[config.mk]
export PLATFORM = ihp-sg13g2
export DESIGN_NAME = lpm_inpad_ctrl
export DESIGN_NICKNAME = d
export VERILOG_FILES = /design/src/rtl/lpm_inpad_ctrl_pkg.sv /design/src/rtl/lpm_inpad_sync.sv /design/src/rtl/lpm_inpad_ctrl.sv
export SDC_FILE = /design/constraint.sdc
export NUM_CORES = 1
export LEC_CHECK = 0
export BUFFER_PORTS_ARGS = -buffer_cell sg13g2_buf_2
export CORE_AREA = 18 18 81 84
export DETAILED_ROUTE_END_ITERATION = 12
export DIE_AREA = 0 0 99 102
export GPL_TIMING_DRIVEN = 0
export SYNTH_ARGS = -nofsm -noshare
export SYNTH_HDL_FRONTEND = slang
export SYNTH_SLANG_ARGS = --single-unit
export TNS_END_PERCENT = 5
[constraint.sdc]
create_clock -name clock -period 1.1 [get_ports clock]
set_input_delay 0.11 -clock clock [delete_from_list [all_inputs] [get_ports clock]]
set_output_delay 0.11 -clock clock [all_outputs]
set_load 0.03 [all_outputs]
[src/rtl/lpm_inpad_ctrl_pkg.sv]
// lpm_inpad_ctrl_pkg: shared types and helpers for the pad debounce controller.
package lpm_inpad_ctrl_pkg;

   // Debounce FSM states
   typedef enum logic [1:0] {
      IDLE   = 2'd0,
      SETTLE = 2'd1,
      REPORT = 2'd2
   } state_t;

   // Counter width that holds 0..debounce without wrapping: ceil(log2(debounce+1))
   function automatic int cnt_width(input int debounce);
      return (debounce < 1) ? 1 : $clog2(debounce + 1);
   endfunction

endpackage

[src/rtl/lpm_inpad_sync.sv]
// lpm_inpad_sync: per-bit 2-flop synchronizer for the raw pad vector.
// Honours clken so the whole controller freezes together when disabled.
module lpm_inpad_sync #(
   parameter int lpm_width = 1
) (
   input  logic                 clock,
   input  logic                 aclr,
   input  logic                 clken,
   input  logic [lpm_width-1:0] pad,
   output logic [lpm_width-1:0] sync_q
);

   genvar gi;
   generate
      for (gi = 0; gi < lpm_width; gi++) begin : g_bit
         logic meta_reg;
         logic sync_reg;

         // Two-stage capture of one asynchronous pad bit
         always_ff @(posedge clock or posedge aclr) begin
            if (aclr) begin
               meta_reg <= 1'b0;
               sync_reg <= 1'b0;
            end else if (clken) begin
               meta_reg <= pad[gi];
               sync_reg <= meta_reg;
            end
         end

         assign sync_q[gi] = sync_reg;
      end
   endgenerate

endmodule

[src/rtl/lpm_inpad_ctrl.sv]
// lpm_inpad_ctrl: debounces a pad vector and reports changes through a
// valid/ready event interface. A change must persist for lpm_debounce enabled
// cycles before it is accepted; while an event waits for the consumer, new pad
// activity is deferred until the event has been taken.
// Optional interrupt output: define LPM_INPAD_CTRL_IRQ_EN to add irq/irq_clr.
module lpm_inpad_ctrl
   import lpm_inpad_ctrl_pkg::*;
#(
   parameter string lpm_type     = "lpm_inpad_ctrl",
   parameter int    lpm_width    = 1,
   parameter int    lpm_debounce = 4,
   parameter string lpm_hint     = "UNUSED"
) (
   input  logic                 clock,
   input  logic                 aclr,
   input  logic                 clken,
   input  logic [lpm_width-1:0] pad,
   output logic [lpm_width-1:0] result,
   output logic [lpm_width-1:0] chg_mask,
   output logic                 chg_valid,
   input  logic                 chg_ready
`ifdef LPM_INPAD_CTRL_IRQ_EN
   ,
   input  logic                 irq_clr,
   output logic                 irq
`endif
);

   localparam int                CW       = cnt_width(lpm_debounce);
   localparam logic [CW-1:0]     CNT_LAST = CW'(lpm_debounce - 1);

   // Elaboration-time guard on the legal parameter ranges
   generate
      if (lpm_width < 1 || lpm_width > 32 || lpm_debounce < 1 || lpm_debounce > 65535
          || lpm_type == "" || lpm_hint == "") begin : g_bad_param
         $error("%s (%s): parameter out of range", lpm_type, lpm_hint);
      end
   endgenerate

   logic [lpm_width-1:0] sync_q;

   state_t               state_reg,  state_next;
   logic [lpm_width-1:0] cand_reg,   cand_next;
   logic [CW-1:0]        cnt_reg,    cnt_next;
   logic [lpm_width-1:0] result_reg, result_next;
   logic [lpm_width-1:0] mask_reg,   mask_next;
   logic                 valid_reg,  valid_next;
   logic                 event_set;

   lpm_inpad_sync #(
      .lpm_width (lpm_width)
   ) u_sync (
      .clock  (clock),
      .aclr   (aclr),
      .clken  (clken),
      .pad    (pad),
      .sync_q (sync_q)
   );

   // Next-state and datapath decisions of the debounce FSM
   always_comb begin
      state_next  = state_reg;
      cand_next   = cand_reg;
      cnt_next    = cnt_reg;
      result_next = result_reg;
      mask_next   = mask_reg;
      valid_next  = valid_reg;
      event_set   = 1'b0;
      case (state_reg)
         IDLE: begin
            if (sync_q != result_reg) begin
               cand_next  = sync_q;
               cnt_next   = '0;
               state_next = SETTLE;
            end
         end
         SETTLE: begin
            if (sync_q == result_reg) begin
               // Glitch vanished before it was accepted
               state_next = IDLE;
            end else if (sync_q != cand_reg) begin
               // Pad moved again: restart the stability window on the new value
               cand_next = sync_q;
               cnt_next  = '0;
            end else if (cnt_reg == CNT_LAST) begin
               result_next = cand_reg;
               mask_next   = cand_reg ^ result_reg;
               valid_next  = 1'b1;
               event_set   = 1'b1;
               state_next  = REPORT;
            end else begin
               cnt_next = cnt_reg + CW'(1);
            end
         end
         REPORT: begin
            // Pad is ignored here; IDLE re-evaluates it after the handshake
            if (chg_ready) begin
               valid_next = 1'b0;
               state_next = IDLE;
            end
         end
         default: begin
            state_next = IDLE;
         end
      endcase
   end

   // FSM and datapath registers, frozen while clken is low
   always_ff @(posedge clock or posedge aclr) begin
      if (aclr) begin
         state_reg  <= IDLE;
         cand_reg   <= '0;
         cnt_reg    <= '0;
         result_reg <= '0;
         mask_reg   <= '0;
         valid_reg  <= 1'b0;
      end else if (clken) begin
         state_reg  <= state_next;
         cand_reg   <= cand_next;
         cnt_reg    <= cnt_next;
         result_reg <= result_next;
         mask_reg   <= mask_next;
         valid_reg  <= valid_next;
      end
   end

   assign result    = result_reg;
   assign chg_mask  = mask_reg;
   assign chg_valid = valid_reg;

`ifdef LPM_INPAD_CTRL_IRQ_EN
   logic irq_reg;

   // Sticky interrupt: set on each accepted event, set beats a coincident clear
   always_ff @(posedge clock or posedge aclr) begin
      if (aclr) begin
         irq_reg <= 1'b0;
      end else if (clken) begin
         if (event_set) begin
            irq_reg <= 1'b1;
         end else if (irq_clr) begin
            irq_reg <= 1'b0;
         end
      end
   end

   assign irq = irq_reg;
`else
   logic unused_event;
   assign unused_event = event_set;
`endif

endmodule

=== Word-level counts from Yosys, hierarchy flattened ===
Index checks and enable logic that the tools add are counted.

* Add/sub/neg operators: 1
* Multiply operators: 0
* Div/mod/pow operators: 0
* Magnitude comparators: 0
* Equality and inequality tests: 15
* Shifts and indexed selects: 0
* Mux-type cells: 20
* Bitwise gates (word level): 3
* Reductions and logical operators: 8

{| class="wikitable"
|+ Operators with widths
! operator !! count
|-
| 5-bit AND reduction || 4
|-
| 3-bit two-way mux || 4
|-
| 2-bit != test, second input constant || 6
|-
| 2-bit two-way mux || 5
|-
| 3-bit != test, second input constant || 3
|-
| 1-bit two-way mux || 7
|-
| 2-bit case mux with 3 select lines || 1
|-
| 3-bit case mux with 2 select lines || 1
|-
| 6-bit AND reduction || 1
|-
| 1-bit case mux with 2 select lines || 2
|-
| 2-bit nonzero test || 2
|-
| 3-bit by 1-bit adder with 3-bit output, second input constant || 1
|-
| 3-bit by 2-bit == test with 1-bit output, second input constant || 1
|-
| 2-bit by 1-bit == test with 1-bit output, second input constant || 1
|-
| 2-bit == test, second input constant || 1
|-
| 2-bit logical NOT || 1
|-
| 1-bit != test || 2
|-
| 1-bit inverter || 2
|-
| 1-bit == test || 1
|-
| 1-bit XOR || 1
|}

* Register bits: 11
* Bits in latches: 0
* RAM bits: 0
* ROM bits: 0
* Input bits: 5
* Output and inout port bits: 3
* Memories kept: 0

=== Logic depth before layout (Yosys ltp) ===
Gate-level depths: netlist of the first run.

* Depth after elaboration: 5
* Gate-level depth with buffers: 4
* Gate-level depth less buffers: 4

=== By module ===
A second synthesis of the first run with hierarchy kept.

* Cells, all modules: 57
* Area, all modules: 1010.6 sq um

{| class="wikitable"
|+ Modules (own cells, without submodules)
! module !! instances !! cells an instance !! area each (sq um)
|-
| lpm_inpad_ctrl || 1 || 52 || 870.9
|-
| lpm_inpad_sync || 1 || 5 || 139.7
|}

=== Worst setup path before layout of the first run ===
Ideal clock, no wire load.

* Kind: reg2reg
* Start: register result_reg, in the netlist result
* End: register cand_reg
* Library setup time: 0.122 ns
* Data arrival time: 0.767 ns
* Path slack: 0.211 ns
* Stages on the path, launching flop included: 4
* Path buffers: 0
* Period minus slack after synthesis: 0.889 ns
* Cell sequence: dfrbpq_1 xnor2_1 nor3_2 mux2_1

* Word-level cells in the longest chain between the ends: 3
* Elaborated cells on any way between the ends: 5
* Classes of those cells: 4 x eq/ne; 1 x reduce/logical

{| class="wikitable"
|+ RTL lines
! what !! RTL line !! source
|-
| from (decl) || lpm_inpad_ctrl.sv:45 || <nowiki>logic [lpm_width-1:0] result_reg, result_next;</nowiki>
|-
| from (signal assigned) || lpm_inpad_ctrl.sv:121 || <nowiki>result_reg <= result_next;</nowiki>
|-
| 1-bit == test or 1-bit != test (tied branches) || lpm_inpad_ctrl.sv:78, lpm_inpad_ctrl.sv:71 ||
|-
| 2-bit != test (no source line) || -- ||
|-
| 5-bit AND reduction (no source line) (*) || -- ||
|-
| to (signal assigned) || lpm_inpad_ctrl.sv:119 || <nowiki>cand_reg <= cand_next;</nowiki>
|-
| to (decl) || lpm_inpad_ctrl.sv:43 || <nowiki>logic [lpm_width-1:0] cand_reg, cand_next;</nowiki>
|}

Every way passes the cells marked *; elsewhere a longest branch is shown, timed or not.
A chain may end at the register's enable or synchronous reset.

=== Worst setup path after layout of the first run ===
* Start: register cnt_reg[0]
* End: register result_reg, in the netlist result

* Word-level cells in the longest chain between the ends: 2

{| class="wikitable"
|+ RTL lines
! what !! RTL line !! source
|-
| from (decl) || lpm_inpad_ctrl.sv:44 || <nowiki>logic [CW-1:0] cnt_reg, cnt_next;</nowiki>
|-
| from (signal assigned) || lpm_inpad_ctrl.sv:120 || <nowiki>cnt_reg <= cnt_next;</nowiki>
|-
| 3-bit by 2-bit == test with 1-bit output || lpm_inpad_ctrl.sv:85 || <nowiki>end else if (cnt_reg == CNT_LAST) begin</nowiki>
|-
| 5-bit AND reduction (no source line) || -- ||
|}

No other way between the ends.

==> run_results.csv, run 1 <==
group,metric,value,unit
run_status,status,"finished clean",
clock_tree,cts_root_buf,"buf_2",
final_layout,fillers,270,
detailed_routing,drc,0,
setup_path,cp-end-kind,"register",
final_layout,final_common_cell,"dfrbpq_1",
clock_tree,clk_pin_slew,0.07,ns
setup_path,worst_setup_path_start_kind,"register",
final_layout,areaGrowthSynthToFinish,10.7,%
final_layout,largest_register_ff_count,3,
setup_path,cp_max_fo,5,
timing,fin_setup_tns,0,ns
timing,slew_headroom,90.7,%
timing,drv_slew,0,
detailed_routing,vias,380,
clock_tree,cts_setup_buffers,0,
clock_tree,cts_sinks,11,
clock_tree,cts_tree,"done",
job,maxCapViolations,0,
timing,tightest_slew,0.233,ns
place,gp_congestion,0.476,
timing,rsz0062_at_grt,"false",
hold_path,hold_class,"in2reg",
grt,grtUsageTotal,2.33,%
synthesis,synth_comb_area_leader,"simple AND/OR/NAND/NOR gates",
place,io_buffers,7,
clock_tree,cts_buffers,3,
detailed_routing,routed_wl,1430,um
floorplanning,fp.dieW,99,um
clock_tree,hold_buffers,0,
final_layout,drive_gt1_share,22.6,%
synthesis,yosys.area_share.xor_xnor,3.01,%
synthesis,syn_nets,55,
synthesis,syn_avg_cell_area,19.3,sq um
grt,grt_max_degree,9,
floorplanning,taps,0,
floorplanning,dieArea,10100,sq um
detailed_routing,wl_per_cell,23.1,um
setup_path,r2r_slack,0.19,ns
synthesis,netlist_area,965,sq um
pwr,peakVddDrop,3880,uV
place,place_area,1040,sq um
floorplanning,io_pins,8,
floorplanning,die_h,102,um
grt,grt_pass1_vias,395,
synthesis,ys_seq_area_share,55.8,%
timing,finalSetupViolations,0,
setup_path,worstPathRequired,1.16,ns
synthesis,yosysTopAreaCell,"dfrbpq_1",
detailed_routing,drt_iter0_markers,23,
final_layout,nets,68,
synthesis,synthMuxAreaShare,11.3,%
synthesis,ys_seq_elements,11,
final_layout,stdcell_area,1070,sq um
floorplanning,num_rows,17,
clock_tree,clockBufferDepth,2,
timing,whs,0.129,ns
clock_tree,insertion_delay,0.17,ns
pwr,power_density,1000,nW/um^2
final_layout,num_antenna_cells,0,
timing,finClkSkew,0.00516,ns
synthesis,yosysTopAreaCellShare,55.8,%
synthesis,synth-simple-area-share,16.4,%
setup_path,crit_type,"reg2reg",
floorplanning,core_region_area,4010,sq um
synthesis,synth_compound_area_share,11.3,%
synthesis,synthTopCellsByArea,"dfrbpq_1 (56%), mux2_1 (11%), a21oi_1 (4.7%)",
detailed_routing,dr.pass1.iters,4,
pwr,p_leak,189,nW
grt,gr-total-overflow,0,
synthesis,yosysWarnings,1,
floorplanning,start_util,24.1,%
timing,fin_crit,0.908,ns
timing,min_period_over_period,82.6,%
timing,timing.fmax,1.10,GHz
grt,grt_pass1_wl,2480,um
detailed_routing,drt-vias-per-instance,6.13,
setup_path,cp.arrival,0.97,ns
grt,antenna_found_initial,0,
synthesis,syn_inst,50,
clock_tree,htree_levels,1,
place,dp.final_hpwl,1120,um
clock_tree,cts-resized-gates,0,
synthesis,ys_types,19,
timing,drv_fanout,0,
detailed_routing,antenna_left,0,
timing,timing.final.hold_violations,0,
final_layout,mostFrequentLayoutCells,"dfrbpq_1 (11), buf_2 (10), mux2_1 (6), a21oi_1 (5), inv_1 (5)",
logic make-up (layout without fill, tap and decap cells):
group	after synthesis	after routing
AND/OR/NAND/NOR	16	16
multiplexers	6	6
XOR/XNOR	2	2
flip-flops	11	11
buffers and inverters	4	16
AO/OA/AOI/OAI	11	11
through the flow:
stage,cells,utilization [%],power [mW],setup slack [ns]
CTS,62,26.7,1.08,0.190
global route,62,26.7,1.13,0.101
finish,62,26.7,1.07,0.192
floorplan,50,-,0.881,0.211
detailed placement,58,25.8,0.941,0.207
global placement,57,25.7,0.936,0.214
worst max-delay path: stages, from the launching register on:
cell and delay (ns):
dfrbpq_1 0.23, nand3b_1 0.16, nor2_2 0.11, nor2b_2 0.14, mux2_1 0.16
final cells by class:
type                            count  area (sq um)  share of cell area (%)
Sequential cell                    11           539                    50.4
Multi-Input combinational cell     35           405                    37.9
Timing Repair Buffer                8          70.8                    6.62
Clock buffer                        3          27.2                    2.55
Inverter                            4          21.8                    2.04
Clock inverter                      1          5.44                   0.509
cell usage after synthesis:
| cell type | instances |
|---|---|
| nor2_1 | 1 |
| nand3b_1 | 1 |
| a21o_1 | 2 |
| nand4_1 | 1 |
| nand2_1 | 3 |
| o21ai_1 | 3 |
| nor2b_1 | 2 |
| mux2_1 | 6 |
| inv_1 | 4 |
| nor2b_2 | 1 |
| nand3_1 | 1 |
| a21oi_1 | 5 |
| nor2_2 | 1 |
| dfrbpq_1 | 11 |
| xnor2_1 | 2 |
| a22oi_1 | 1 |
| nor3_2 | 1 |
| nand2_2 | 1 |
| and2_1 | 3 |
path summary, 6_finish.rpt:
check / start / endpoint / depth (start not counted)
hold reg to reg: chg_valid / chg_valid / 2
setup / recovery: cnt_reg[0] / result / 4
min in group asynchronous: aclr / state_reg[1] / 2
setup reg to reg: cnt_reg[0] / result / 4
hold / removal: pad / u_sync.g_bit[0].meta_reg / 2
max in group asynchronous: aclr / chg_valid / 3
where the power goes:
part	total, mW	switching (mW)	internal, mW
Sequential	0.708	0.0464	0.661
Clock	0.142	0.0842	0.0572
Combinational	0.223	0.120	0.102
Total	1.07	0.251	0.821
per-layer routing:
layer   up-vias  track usage, %  routed length, um
Metal1      204               -                  -
Metal2      168            5.17                693
Metal3        8            4.20                712
Metal4        0               0                 25
Metal5        -               0                  0
Note: power is estimated with default switching activity, not from simulation.
==> inputs of run 2 (changes only) <==
Settings changed: ABC_AREA set to 1.
Clock period 1.1 ns to 0.9 ns, I/O delays scaled along.
==> run_results.csv, run 2 <==
group,metric,value,unit
final_layout,post-route-util,30.7,%
synthesis,syn_avg_cell_area,14.6,sq um
detailed_routing,routed_wl,1690,um
place,io_buffers,7,
final_layout,largest_register_ff_count,3,
clock_tree,cts_sinks,11,
timing,timing.fmax,1.13,GHz
clock_tree,clockBufferDepth,2,
floorplanning,fp.dieW,99,um
setup_path,cp-end-kind,"register",
grt,grt_pass1_vias,476,
clock_tree,insertion_delay,0.16,ns
synthesis,synth_compound_area_share,8.90,%
pwr,switching_power,0.307,mW
timing,fin_crit,0.882,ns
grt,grt_pass1_wl,2670,um
synthesis,synth_most_common_cell,"nand2_1",
place,dp.final_hpwl,1240,um
synthesis,netlist_area,1040,sq um
place,gp_congestion,0.466,
final_layout,nets,98,
floorplanning,start_util,25.9,%
synthesis,yosys.area_share.xor_xnor,4.19,%
pwr,p_seq_share,64.3,%
floorplanning,taps,0,
timing,tightest_slew,0.236,ns
timing,timing.final.hold_violations,0,
grt,metal4_usage,0,%
floorplanning,core_region_area,4010,sq um
detailed_routing,dr_wl_metal4,19,um
synthesis,synthTopCellsByArea,"dfrbpq_1 (52%), nand2_1 (13%), inv_1 (5.2%)",
detailed_routing,wl_metal3,754,um
final_layout,final_common_cell,"nand2_1",
pwr,peakVddDrop,12100,uV
final_layout,mostFrequentLayoutCells,"nand2_1 (16), inv_1 (11), buf_2 (11), buf_1 (9), dfrbpq_1 (8)",
timing,min_period_over_period,98.0,%
setup_path,worst_setup_path_start_kind,"register",
timing,rsz0062_at_grt,"true",
clock_tree,cts_tree,"done",
synthesis,yosysTopAreaCellShare,51.8,%
final_layout,num_antenna_cells,0,
floorplanning,io_pins,8,
final_layout,drive_gt1_share,27.2,%
pwr,combinationalPowerShare,22.5,%
floorplanning,dieArea,10100,sq um
grt,grt_max_degree,9,
synthesis,synth_comb_area_leader,"simple AND/OR/NAND/NOR gates",
grt,metal3_usage,4.46,%
hold_path,hold_class,"in2reg",
clock_tree,cts_buffers,3,
floorplanning,num_rows,17,
detailed_routing,drt-vias-per-instance,5.34,
setup_path,crit_type,"reg2reg",
detailed_routing,wl_metal2,914,um
grt,grtUsageTotal,2.52,%
synthesis,synth_common_cells,"nand2_1 (18), dfrbpq_1 (11), inv_1 (10)",
pwr,total_power,1.27,mW
synthesis,ys_seq_area_share,51.8,%
detailed_routing,antenna_left,0,
detailed_routing,drt_iter0_markers,19,
run_status,status,"finished clean",
clock_tree,clk_pin_slew,0.06,ns
synthesis,ys.flop_type,"dfrbpq_1",
timing,drv_fanout,0,
floorplanning,die_h,102,um
timing,finalSetupViolations,0,
pwr,power_density,1030,nW/um^2
clock_tree,cts_root_buf,"buf_2",
setup_path,cp.arrival,0.92,ns
place,place_area,1110,sq um
timing,finClkSkew,0.000459,ns
grt,use_metal2,5.74,%
clock_tree,hold_buffers,0,
synthesis,yosysWarnings,1,
setup_path,cp_max_fo,4,
synthesis,ys_seq_elements,11,
pwr,internal_power,0.961,mW
synthesis,synth-simple-area-share,29.1,%
clock_tree,htree_levels,1,
synthesis,ys_types,17,
synthesis,syn_nets,76,
synthesis,syn_inst,71,
final_layout,areaGrowthSynthToFinish,18.3,%
detailed_routing,wl_per_cell,18.4,um
synthesis,yosysTopAreaCell,"dfrbpq_1",
final_layout,stdcell_area,1230,sq um
timing,drv_slew,0,
timing,slew_headroom,90.6,%
setup_path,worstPathRequired,0.94,ns
pwr,switching_share,24.2,%
grt,gr-total-overflow,0,
grt,top_usage_layer,"Metal2",
detailed_routing,drc,0,
pwr,p_leak,175,nW
synthesis,synthMuxAreaShare,0,%
grt,antenna_found_initial,0,
job,maxCapViolations,0,
final_layout,fillers,285,
pwr,pwr-share-clk,13.1,%
detailed_routing,vias,491,
detailed_routing,dr.pass1.iters,4,
run 2: cell types whose count changed after synthesis, moves of 4 or more:
cell and delta:
nor2_1 +4, inv_1 +6, nand2_1 +15, mux2_1 -6
run 2: layout make-up:
| class | count | area [sq um] | area share (%) |
|---|---|---|---|
| sequential | 11 | 544 | 44.2 |
| multi-input combinational | 49 | 454 | 36.9 |
| timing repair buffer | 17 | 138 | 11.2 |
| inverter | 11 | 61.7 | 5.01 |
| clock buffer | 3 | 27.2 | 2.21 |
| clock inverter | 1 | 5.44 | 0.442 |
run 2: critical path: stages, from the launching register on:
cell and delay [ns]:
dfrbpq_2 0.22, xnor2_1 0.17, nand2_2 0.10, nor2_2 0.10, nand2_2 0.08, o21ai_1 0.10
run 2: routing by layer:
| layer | up-vias | share of wire, % |
|---|---|---|
| Metal3 | 4 | 45 |
| Metal1 | 272 | - |
| Metal4 | 0 | 1.1 |
| Metal2 | 215 | 54 |
| Metal5 | - | 0 |
run 2: what timing repair did:
item,in CTS,in global routing
setup buffers,2,7
gates resized for setup,1,6
endpoints found under the setup margin,5,7
pin swaps,2,7
run 2: power groups by stage:
stage	Combinational, mW	Clock (mW)	Sequential, mW
6_report	0.286	0.166	0.816
5_1_grt	0.322	0.206	0.819
4_1_cts	0.245	0.177	0.812
3_5_place_dp	0.224	0	0.824
3_3_place_gp	0.220	0	0.820
2_1_floorplan	0.182	0	0.813
run 2: stage by stage:
stage | hold slack, ns | worst slack (ns) | TNS, ns | std cells
after global placement | 0.255 | -0.00599 | -0.00599 | 78
final | 0.0882 | 0.0184 | 0 | 92
after global routing | 0.0710 | -0.0620 | -0.229 | 92
after floorplan | 0.162 | 0.00373 | 0 | 71
after detailed placement | 0.259 | -0.0229 | -0.0336 | 79
after CTS | 0.0827 | 0.00464 | 0 | 85
run 2: cells by family (layout without fill, tap and decap cells):
kind of cell | after synthesis | after routing
AO/OA/AOI/OAI | 10 | 10
XOR/XNOR | 3 | 3
buffers and inverters | 11 | 32
flip-flops | 11 | 11
AND/OR/NAND/NOR | 36 | 36
run 2: final timing paths:
path / start / to / slack (ns) / cells past startpoint
setup / recovery: u_sync.sync_q / result / 0.02 / 5
hold / removal: clken / u_sync.sync_q / 0.09 / 2
setup reg to reg: u_sync.sync_q / result / 0.02 / 5
hold reg to reg: chg_mask / chg_mask / 0.29 / 1
max in group asynchronous: aclr / cnt_reg[0] / 0.39 / 3
min in group asynchronous: aclr / cnt_reg[1] / 0.21 / 2
==> inputs of run 3 (changes only) <==
Settings changed: PLACE_DENSITY_LB_ADDON set to 0.1, TNS_END_PERCENT 5 to 50.
==> run_results.csv, run 3 (same netlist as run 2, synthesis figures left out) <==
group,metric,value,unit
pwr,peakVddDrop,5610,uV
clock_tree,hold_buffers,0,
floorplanning,num_rows,17,
pwr,p_leak,176,nW
detailed_routing,antenna_left,0,
hold_path,hold_path_startpoint,"clken",
setup_path,r2r_slack,0.05,ns
pwr,power_density,1040,nW/um^2
setup_path,cp-end-kind,"register",
place,dp.final_hpwl,1300,um
grt,grt_max_degree,9,
pwr,total_power,1.26,mW
clock_tree,clk_pin_slew,0.07,ns
final_layout,final_common_cell,"nand2_1",
clock_tree,insertion_delay,0.17,ns
timing,setup_slack,0.0453,ns
final_layout,mostFrequentLayoutCells,"nand2_1 (16), inv_1 (11), buf_2 (10), dfrbpq_1 (9), buf_1 (8)",
setup_path,rr_worst_depth,7,
floorplanning,dieArea,10100,sq um
clock_tree,htree_levels,1,
detailed_routing,vias,469,
setup_path,r2r-end,"cnt_reg[1]",
timing,fin_crit,0.855,ns
setup_path,critPathLaunch,"state_reg[0]",
detailed_routing,dr.pass1.iters,4,
detailed_routing,wl_metal2,857,um
run_status,status,"finished clean",
detailed_routing,dr_wl_metal4,3,um
setup_path,critPathMaxStageDelay,0.21,ns
setup_path,crit_path_cell_trace,"inv_2 > nor2_2 > buf_1 > nand3_1 > a21oi_1 > nand2_1 > nand2_1",
clock_tree,cts_buffers,3,
timing,timing.fmax,1.17,GHz
final_layout,num_antenna_cells,0,
timing,whs,0.0828,ns
timing,drv_slew,0,
grt,grt_pass1_wl,2790,um
setup_path,cp.arrival,0.92,ns
setup_path,critical_path.slowest_cell,"dfrbpq_1",
clock_tree,cts_sinks,11,
timing,timing.final.hold_violations,0,
timing,rsz0062_at_grt,"true",
clock_tree,clockBufferDepth,2,
final_layout,fillers,288,
timing,min_period_over_period,95.0,%
timing,finClkSkew,0.00375,ns
clock_tree,cts_tree,"done",
final_layout,largest_register_ff_count,3,
setup_path,reg2reg_from,"state_reg[0]",
final_layout,nets,96,
detailed_routing,wl_per_cell,19.0,um
final_layout,stdcell_area,1210,sq um
floorplanning,io_pins,8,
final_layout,post-route-util,30.1,%
setup_path,worst_setup_path_start_kind,"register",
detailed_routing,drt-vias-per-instance,5.21,
place,gp_congestion,0.471,
setup_path,crit_type,"reg2reg",
detailed_routing,routed_wl,1710,um
timing,drv_fanout,0,
floorplanning,die_h,102,um
place,io_buffers,7,
detailed_routing,wl_metal3,847,um
grt,grtUsageTotal,2.72,%
floorplanning,fp.dieW,99,um
place,pre_cts_slack,-0.0387,ns
floorplanning,taps,0,
hold_path,hold_class,"in2reg",
setup_path,cp_max_fo,3,
setup_path,endpoint,"cnt_reg[1]",
grt,antenna_found_initial,0,
timing,slew_headroom,90.0,%
grt,grt_pass1_vias,462,
floorplanning,start_util,25.9,%
detailed_routing,drc,0,
detailed_routing,drt_iter0_markers,25,
grt,gr-total-overflow,0,
floorplanning,core_region_area,4010,sq um
final_layout,areaGrowthSynthToFinish,16.2,%
place,place_area,1110,sq um
timing,finalSetupViolations,0,
final_layout,drive_gt1_share,24.4,%
setup_path,worstPathRequired,0.96,ns
timing,tightest_slew,0.252,ns
setup_path,path_common_cell,"nand2_1",
job,maxCapViolations,0,
clock_tree,cts_root_buf,"buf_2",
run 3: repair_timing:
item,4_1_cts,5_1_grt
setup buffers,4,4
pin swaps,1,8
hold endpoints to repair,0,0
resized for setup,1,4
endpoints found under the setup margin,7,8
run 3: where the power goes:
group          switching [mW]  total (mW)  internal [mW]
Sequential             0.0368       0.806          0.770
Clock                   0.112       0.182         0.0703
Combinational           0.164       0.272          0.108
run 3: layer usage:
layer	vias to the layer above	global-route usage (%)	part of all wire (%)
Metal1	268	-	-
Metal2	199	5.83	50
Metal3	2	5.09	50
Metal4	0	0	0.18
Metal5	-	0	0
run 3: critical path: cells and delay by family (launching register included):
kind | cells | cell delay, ns
buf+inv | 2 | 0.16
flops | 1 | 0.21
compound gates | 1 | 0.09
simple gates | 4 | 0.29
run 3: final cells by class:
class	count	area (sq um)	share of cell area (%)
Timing Repair Buffer	15	122	10.1
Sequential cell	11	543	44.9
Clock inverter	1	5.44	0.450
Clock buffer	3	27.2	2.25
Inverter	11	61.7	5.11
Multi-Input combinational cell	49	450	37.2
run 3: how the worst min path moves through the flow:
stage                          to  cells after the start
detailed placement  u_sync.sync_q                      2
floorplan           u_sync.sync_q                      1
finish              u_sync.sync_q                      2
CTS                 u_sync.sync_q                      2
global placement    u_sync.sync_q                      2
global route        u_sync.sync_q                      2
run 3: per-stage QoR:
step	TNS, ns	instances
final	0	90
after global routing	-0.140	90
after global placement	-0.103	78
after floorplan	0	71
after detailed placement	-0.127	79
after CTS	0	87
